[src/rtl/apb_i2c_host_arbiter.sv]
// rtl/apb_i2c_host_arbiter.sv - two-port round-robin APB master for the I2C bridge
// Runs one SETUP/ACCESS transfer at a time, rejects illegal writes, aborts on PREADY timeout.
module apb_i2c_host_arbiter #(
    parameter int ADDR_W  = 8,
    parameter int DATA_W  = 8,
    parameter int TIMEOUT = 16
) (
    input  logic              PCLK,
    input  logic              PRESETn,
    input  logic              req0,
    input  logic              req1,
    input  logic              write0,
    input  logic              write1,
    input  logic [ADDR_W-1:0] addr0,
    input  logic [ADDR_W-1:0] addr1,
    input  logic [DATA_W-1:0] wdata0,
    input  logic [DATA_W-1:0] wdata1,
    output logic              done0,
    output logic              done1,
    output logic              err0,
    output logic              err1,
    output logic [DATA_W-1:0] rdata0,
    output logic [DATA_W-1:0] rdata1,
    output logic              PSELx,
    output logic              PENABLE,
    output logic              PWRITE,
    output logic [ADDR_W-1:0] PADDR,
    output logic [DATA_W-1:0] PWDATA,
    input  logic [DATA_W-1:0] PRDATA,
    input  logic              PREADY
);

    typedef enum logic [1:0] {IDLE, SETUP, ACCESS, REJECT} state_t;

    localparam logic [7:0] TIMEOUT_M1 = 8'(TIMEOUT - 1);

    state_t              state_q, state_d;
    logic                gnt_q, gnt_d;
    logic                last_q, last_d;
    logic [7:0]          cnt_q, cnt_d;
    logic                psel_q, psel_d;
    logic                penable_q, penable_d;
    logic                pwrite_q, pwrite_d;
    logic [ADDR_W-1:0]   paddr_q, paddr_d;
    logic [DATA_W-1:0]   pwdata_q, pwdata_d;
    logic                done0_q, done0_d, done1_q, done1_d;
    logic                err0_q, err0_d, err1_q, err1_d;
    logic [DATA_W-1:0]   rdata0_q, rdata0_d, rdata1_q, rdata1_d;

    logic                elig0, elig1, pick, win_write;
    logic [ADDR_W-1:0]   win_addr;
    logic [DATA_W-1:0]   win_wdata;

    function automatic logic writable(input logic [ADDR_W-1:0] a);
        return (a == ADDR_W'(0)) || (a == ADDR_W'(1)) ||
               (a == ADDR_W'(2)) || (a == ADDR_W'(4));
    endfunction

    // A port whose done is pulsing this cycle is still dropping its req; ignore it once.
    always_comb begin
        elig0     = req0 & ~done0_q;
        elig1     = req1 & ~done1_q;
        pick      = (elig0 && elig1) ? ~last_q : elig1;
        win_write = pick ? write1 : write0;
        win_addr  = pick ? addr1  : addr0;
        win_wdata = pick ? wdata1 : wdata0;
    end

    always_comb begin
        state_d   = state_q;
        gnt_d     = gnt_q;
        last_d    = last_q;
        cnt_d     = cnt_q;
        psel_d    = psel_q;
        penable_d = penable_q;
        pwrite_d  = pwrite_q;
        paddr_d   = paddr_q;
        pwdata_d  = pwdata_q;
        done0_d   = 1'b0;
        done1_d   = 1'b0;
        err0_d    = 1'b0;
        err1_d    = 1'b0;
        rdata0_d  = rdata0_q;
        rdata1_d  = rdata1_q;
        case (state_q)
            IDLE: begin
                if (elig0 || elig1) begin
                    gnt_d    = pick;
                    last_d   = pick;
                    cnt_d    = 8'd0;
                    pwrite_d = win_write;
                    paddr_d  = win_addr;
                    pwdata_d = win_wdata;
                    if (win_write && !writable(win_addr)) begin
                        state_d = REJECT;
                    end else begin
                        state_d = SETUP;
                        psel_d  = 1'b1;
                    end
                end
            end
            SETUP: begin
                state_d   = ACCESS;
                penable_d = 1'b1;
            end
            ACCESS: begin
                if (PREADY || cnt_q == TIMEOUT_M1) begin
                    state_d   = IDLE;
                    psel_d    = 1'b0;
                    penable_d = 1'b0;
                    if (gnt_q) begin
                        done1_d = 1'b1;
                        err1_d  = ~PREADY;
                        if (!PREADY)       rdata1_d = '0;
                        else if (!pwrite_q) rdata1_d = PRDATA;
                    end else begin
                        done0_d = 1'b1;
                        err0_d  = ~PREADY;
                        if (!PREADY)       rdata0_d = '0;
                        else if (!pwrite_q) rdata0_d = PRDATA;
                    end
                end else begin
                    cnt_d = cnt_q + 8'd1;
                end
            end
            REJECT: begin
                state_d = IDLE;
                if (gnt_q) begin
                    done1_d = 1'b1;
                    err1_d  = 1'b1;
                end else begin
                    done0_d = 1'b1;
                    err0_d  = 1'b1;
                end
            end
            default: state_d = IDLE;
        endcase
    end

    always_ff @(posedge PCLK or negedge PRESETn) begin
        if (!PRESETn) begin
            state_q   <= IDLE;
            gnt_q     <= 1'b0;
            last_q    <= 1'b1;
            cnt_q     <= 8'd0;
            psel_q    <= 1'b0;
            penable_q <= 1'b0;
            pwrite_q  <= 1'b0;
            paddr_q   <= '0;
            pwdata_q  <= '0;
            done0_q   <= 1'b0;
            done1_q   <= 1'b0;
            err0_q    <= 1'b0;
            err1_q    <= 1'b0;
            rdata0_q  <= '0;
            rdata1_q  <= '0;
        end else begin
            state_q   <= state_d;
            gnt_q     <= gnt_d;
            last_q    <= last_d;
            cnt_q     <= cnt_d;
            psel_q    <= psel_d;
            penable_q <= penable_d;
            pwrite_q  <= pwrite_d;
            paddr_q   <= paddr_d;
            pwdata_q  <= pwdata_d;
            done0_q   <= done0_d;
            done1_q   <= done1_d;
            err0_q    <= err0_d;
            err1_q    <= err1_d;
            rdata0_q  <= rdata0_d;
            rdata1_q  <= rdata1_d;
        end
    end

    assign PSELx   = psel_q;
    assign PENABLE = penable_q;
    assign PWRITE  = pwrite_q;
    assign PADDR   = paddr_q;
    assign PWDATA  = pwdata_q;
    assign done0   = done0_q;
    assign done1   = done1_q;
    assign err0    = err0_q;
    assign err1    = err1_q;
    assign rdata0  = rdata0_q;
    assign rdata1  = rdata1_q;

endmodule

[config.mk]
export PLATFORM = ihp-sg13g2
export DESIGN_NAME = apb_i2c_host_arbiter
export DESIGN_NICKNAME = d
export VERILOG_FILES = /design/src/rtl/apb_i2c_host_arbiter.sv
export SDC_FILE = /design/constraint.sdc
export NUM_CORES = 1
export LEC_CHECK = 0
export ABC_AREA = 1
export BUFFER_PORTS_ARGS = -buffer_cell sg13g2_buf_2
export CAP_MARGIN = 20
export CORE_ASPECT_RATIO = 0.6
export CORE_MARGIN = 18
export CORE_UTILIZATION = 46
export DETAILED_ROUTE_END_ITERATION = 7
export GPL_ROUTABILITY_DRIVEN = 0
export GPL_TIMING_DRIVEN = 0
export PLACE_DENSITY_LB_ADDON = 0.25
export SETUP_SLACK_MARGIN = 0.05
export SYNTH_ARGS = -nofsm -noshare
export SYNTH_HDL_FRONTEND = slang
export SYNTH_SLANG_ARGS = --single-unit
[constraint.sdc]
create_clock -name PCLK -period 1 [get_ports PCLK]
set_clock_uncertainty 0.05 [all_clocks]
set_input_delay 0.1 -clock PCLK [delete_from_list [all_inputs] [get_ports PCLK]]
set_output_delay 0.1 -clock PCLK [all_outputs]
set_load 0.005 [all_outputs]
==> metrics, run 1 <==
Die ar.=0.0181 mm2; Pre-Repair DR Iteration Count=4; residual DRC count=0; post-synth net total=320; Vias=2359; CP Capture Type=flip-flop; Post-Synthesis Cells=273; maximum vdd drop=17.4 mV; Synth-to-Final Area Change=50.6%; vias in the first global route=2459; Num CTS Buffers=9; max-slew violations=0; Detailed Route Iter0 Violations=137; # rows=19; kind of critical path=flip-flop to flip-flop; register area share after synthesis=0.569; gr usage total=0.0778; total of max-cap violations=0; Placed Area=0.00529 mm2; Metal3 Track Usage GR=0.128; final worst slack=-0.250 ns; kind of cell adding the most delay to the critical path=simple AND/OR/NAND/NOR gates; Post-synth top flop=dfrbpq_1; synthesized area=0.00439 mm2; ratio of cells with drive above 1 in the final layout=0.436; CP max-delay cell=dfrbpq_2; GR Overflow Total=0; max-fanout violation count=0; Metal4 usage=0.00154; Unique masters post-synth=24; Synth area leader=dfrbpq_1; Tcrit/Tclk final=1.25; failing checks=setup timing; clock root buffer=buf_4; CP Data Required Time=1.05 ns; Syn Area/Cell=16.1 um2; unrepaired setup endpoints after global routing=true; Detailed Route WL=11.0 mm; Clock Latency Late Sink=0.23 ns; HPWL after detailed placement=7.31 mm; layer with the highest usage=Metal2; Vias/cell=5.28; fillcell total=391; CTS tree=done; Tmin final=1.25 ns; most numerous cell in the Yosys netlist=nand2_1; Antenna Violating Nets Remaining=0; Buf/Inv on CP=3; fin nets=491; design area=0.00662 mm2; endpoints failing hold=0; die span in x=162 um; I/O Pins=86; Core Footprint=0.00903 mm2; first-pass GRT wire length=15.9 mm; Setup TNS=-7.30 ns; CP Max Fanout=8; fmax=800 MHz; # diodes=0; Max Buffers Root-to-Sink=2; status=finished with violations; initial core utilization=0.486; synth warn=1; CTS H-tree lvls=3; Synth area leaders=dfrbpq_1 (57%), nand2_1 (12%), o21ai_1 (6.2%); CP Launch Type=flip-flop; Tapcells=0; PD cells=1250 mW/mm2; crit path DAT=1.30 ns; max incr delay on CP=0.20 ns; setup violators final=50; Yosys top cell area share=0.569; crit-path cells=nand2_2, nor3_2, nand3_1, a21oi_2, nand3_1, buf_4, buf_16, buf_16, o21ai_1; Slew headroom=0.905; Worst-Margin Slew=0.238 ns; hold crit path type=primary input to flip-flop; Die H=112 um; Seq cells post-synth=51; drt wl/cell=24.5 um; initial antenna violation count=0; Clock transition at path regs=0.05 ns; CTS sink cnt=51; hold slack=0.00338 ns; Metal2 Use GR=0.189; leakage power=212 nW; most frequent cells after synthesis=nand2_1 (71), dfrbpq_1 (51), o21ai_1 (30); Buffers on Ports=85; largest net degree at the start of global routing=9
[kinds of logic (layout without fill, tap and decap cells)]
kind of cell / count (synthesis) / in the layout / synth area share
simple gates: 134 / 134 / 0.245
buf+inv: 41 / 215 / 0.0826
mux: 2 / 2 / 0.00826
flops: 51 / 51 / 0.569
compound gates: 45 / 45 / 0.0950
[report_power, final]
group / switching, W / internal, W / total [W]
Combinational: 0.00150 / 0.00180 / 0.00330
Sequential: 0.000295 / 0.00390 / 0.00419
Clock: 0.000443 / 0.000347 / 0.000790
[final cells by class]
type / count / area [um2] / share of cell area
clock buffer: 9 / 131 / 0.0197
clock inverter: 5 / 27.2 / 0.00411
multi-input combinational: 181 / 1730 / 0.262
timing repair buffer: 161 / 1780 / 0.269
inverter: 31 / 194 / 0.0293
buffer: 9 / 243 / 0.0368
sequential: 51 / 2510 / 0.379
[sequential cells by signal, summed over array words and instances (netlist names)]
signal / count
rdata1: 8
err1: 1
done1: 1
PADDR: 8
rdata0: 8
done0: 1
last_q: 1
PWRITE: 1
cnt_q: 8
PWDATA: 8
PENABLE: 1
PSELx: 1
gnt_q: 1
err0: 1
state_q: 2
[worst reg2reg max path: cells and delay by family (launching register included)]
family	cells	stage delay, ns
and+or+nand+nor	4	0.40
buffers and inverters	3	0.26
AOI/OAI and AO/OA	2	0.20
DFF	1	0.20
[metal layers]
layer,up-vias,wire length [um]
Metal1,1260,-
Metal2,1054,5960
Metal3,45,4740
Metal4,0,276
Metal5,-,0
[stage by stage]
stage | util | total power (W) | setup slack [ns] | cells
after CTS | 0.690 | 0.00780 | -0.261 | 436
after global routing | 0.732 | 0.00873 | -0.387 | 447
after global placement | 0.573 | 0.00621 | -0.263 | 358
after detailed placement | 0.586 | 0.00631 | -0.474 | 374
final | 0.732 | 0.00828 | -0.250 | 447
after floorplan | - | 0.00532 | -0.0953 | 273
[final timing paths]
check | start | to | slack [ns] | cells after the start
setup / recovery | cnt_q[0]$_DFFE_PN0P_ | rdata1[5]$_DFFE_PN0P_ | -0.25 | 9
hold / removal | wdata1[1] | PWDATA[1]$_DFFE_PN0P_ | 0.003 | 3
setup reg to reg | cnt_q[0]$_DFFE_PN0P_ | rdata1[5]$_DFFE_PN0P_ | -0.25 | 9
hold reg to reg | rdata1[2]$_DFFE_PN0P_ | rdata1[2]$_DFFE_PN0P_ | 0.24 | 2
max in group asynchronous | PRESETn | cnt_q[6]$_DFFE_PN0P_ | 0.40 | 3
min in group asynchronous | PRESETn | cnt_q[0]$_DFFE_PN0P_ | 0.19 | 2
[cell usage in the layout (no fill, tap or decap), drive strengths merged]
| master | count |
|---|---|
| dfrbpq | 51 |
| a22oi | 2 |
| nor3 | 5 |
| nor2 | 20 |
| o21ai | 30 |
| a21oi | 13 |
| nand3 | 22 |
| nand2b | 6 |
| nand3b | 1 |
| nor2b | 6 |
| dlygate4sd3 | 12 |
| buf | 167 |
| nand2 | 74 |
| inv | 36 |
| mux2 | 2 |
[what timing repair did]
| item | 4_1_cts | 5_1_grt |
|---|---|---|
| resized for setup | 67 | 42 |
| hold buffers | 7 | 5 |
| pin swaps | 26 | 22 |
| endpoints found under the setup margin | 50 | 51 |
| hold endpoints to repair | 7 | 5 |
| setup buffers | 45 | 18 |
Power figures use the tool's default switching activity.
==> run 2: changes to the inputs <==
==> constraint.sdc (replaced) <==
create_clock -name PCLK -period 1 [get_ports PCLK]
set_clock_uncertainty 0.05 [all_clocks]
set_input_delay 0.1 -clock PCLK [delete_from_list [all_inputs] [get_ports PCLK]]
set_output_delay 0.1 -clock PCLK [all_outputs]
set_load 0.1 [all_outputs]
==> run 2 against run 1 <==
The run still ends with setup timing unresolved; clock-buffer cell count rose by 1; combinational power rose by 73%; design area rose by 2.2%; die area did not move; critical path depth rose by 1; cell count rose by 1.3%; worst hold slack improved by 0.00081 ns; via count rose by 1.7%; register-to-register slack got worse by 0.04 ns; setup slack got worse by 0.039 ns; power rose by 29%; critical path type unchanged.
==> metrics, run 2 (synthesized netlist as in run 1, its figures left out) <==
endpoints failing hold=0; CP Launch Type=flip-flop; fillcell total=379; setup violators final=49; Die H=112 um; # placed instances=374; Buffers on Ports=85; hold crit path type=primary input to flip-flop; CTS H-tree lvls=3; # diodes=0; ratio of cells with drive above 1 in the final layout=0.430; Finished Core Util=0.749; NetSw=0.00448 W; largest net degree at the start of global routing=9; CTS sink cnt=51; CP Capture Type=flip-flop; Slew headroom=0.905; fin nets=496; initial core utilization=0.486; final worst slack=-0.289 ns; CTS tree=done; Clock Latency Late Sink=0.23 ns; hold slack=0.00419 ns; part of the power in combinational logic=0.533; Metal3 WL=4.74 mm; Metal4 WL=386 um; initial antenna violation count=0; WL Metal2=6.01 mm; design area=0.00676 mm2; R2R setup slack=-0.29 ns; failing checks=setup timing; fmax=776 MHz; kind of critical path=flip-flop to flip-flop; max-fanout violation count=0; power share of the sequential group=0.392; Clock power frac=0.075; Detailed Route Iter0 Violations=145; first-pass GRT wire length=16.6 mm; GR Overflow Total=0; Tmin final=1.29 ns; Pint=0.00621 W; total of max-cap violations=0; PD cells=1580 mW/mm2; Num CTS Buffers=9; maximum vdd drop=22.6 mV; final cell count without fillers=453; clock root buffer=buf_4; unrepaired setup endpoints after global routing=true; Die ar.=0.0181 mm2; CP Data Required Time=1.06 ns; most common cell after layout, fill and taps aside=buf_2; Placed Area=0.00532 mm2; gr usage total=0.0813; Synth-to-Final Area Change=54.0%; drt wl/cell=24.6 um; CP Max Fanout=6; register area=0.00251 mm2; residual DRC count=0; crit path DAT=1.35 ns; Vias=2399; commonest non-fill, non-tap cells in the layout=buf_2 (98), nand2_1 (53), dfrbpq_1 (44), buf_1 (42), o21ai_1 (30); vias in the first global route=2480; Multi-input gate area=0.00171 mm2; max-slew violations=0; I/O Pins=86; uppermost layer routed=Metal5; die span in x=162 um; switching share of total power=0.419; pre-CTS worst setup slack=-0.481 ns; Pre-Repair DR Iteration Count=4; HPWL after detailed placement=7.56 mm; Tcrit/Tclk final=1.29; Worst-Margin Slew=0.239 ns; # rows=19; status=finished with violations; Core Footprint=0.00903 mm2; Tapcells=0; Antenna Violating Nets Remaining=0; Clock transition at path regs=0.05 ns; Detailed Route WL=11.2 mm; Max Buffers Root-to-Sink=2; Vias/cell=5.30; leakage power=208 nW
[run 2: per-stage QoR]
stage | TNS (ns) | power (W)
after floorplan | -4.33 | 0.00762
after global placement | -7.84 | 0.00854
after detailed placement | -15.66 | 0.00863
after CTS | -7.82 | 0.0103
after global routing | -12.64 | 0.0111
final | -8.55 | 0.0107
[run 2: timing repair]
action                                  4_1_cts  5_1_grt
resized for setup                            70       42
cloned                                        0        0
endpoints found under the setup margin       51       51
pin swaps                                    25       26
hold buffers                                 12        1
setup buffers                                60       15
hold endpoints to repair                      8        1
[run 2: final timing paths]
check,to,from,cells after the start
worst max register to register,rdata1[1]$_DFFE_PN0P_,cnt_q[3]$_DFFE_PN0P_,10
max in group asynchronous,PENABLE$_DFFE_PN0P_,PRESETn,4
min in group asynchronous,state_q[0]$_DFFE_PN0P_,PRESETn,3
worst min-delay path,PWDATA[7]$_DFFE_PN0P_,wdata0[7],3
worst min register to register,rdata1[4]$_DFFE_PN0P_,rdata1[4]$_DFFE_PN0P_,2
worst max-delay path,rdata1[1]$_DFFE_PN0P_,cnt_q[3]$_DFFE_PN0P_,10
[run 2: worst max-delay path: stages, from the launching register on]
cell      delay (ns)
dfrbpq_1        0.21
inv_1           0.06
nor3_2          0.11
nand3_1         0.14
a21oi_2         0.12
nand3_1         0.12
buf_8           0.11
buf_1           0.08
buf_8           0.09
nand2_1         0.05
o21ai_1         0.05
[run 2: cell type report]
type,count,share of cell area
sequential,51,0.371
buffer,9,0.0386
multi-input combinational,181,0.253
inverter,31,0.0303
timing repair buffer,166,0.282
clock buffer,10,0.0204
clock inverter,5,0.00402
[run 2: metal layers]
metal   GRT usage  up-vias
Metal4    0.00282        2
Metal5          0        -
Metal3      0.133       54
Metal2      0.198     1075
Metal1          -     1268
[run 2: power groups by stage]
stage	Clock [W]	Combinational [W]	Sequential, W
6_report	0.000797	0.00570	0.00419
5_1_grt	0.000894	0.00600	0.00425
4_1_cts	0.000812	0.00532	0.00417
3_5_place_dp	0	0.00445	0.00419
3_3_place_gp	0	0.00436	0.00418
2_1_floorplan	0	0.00120	0.00643
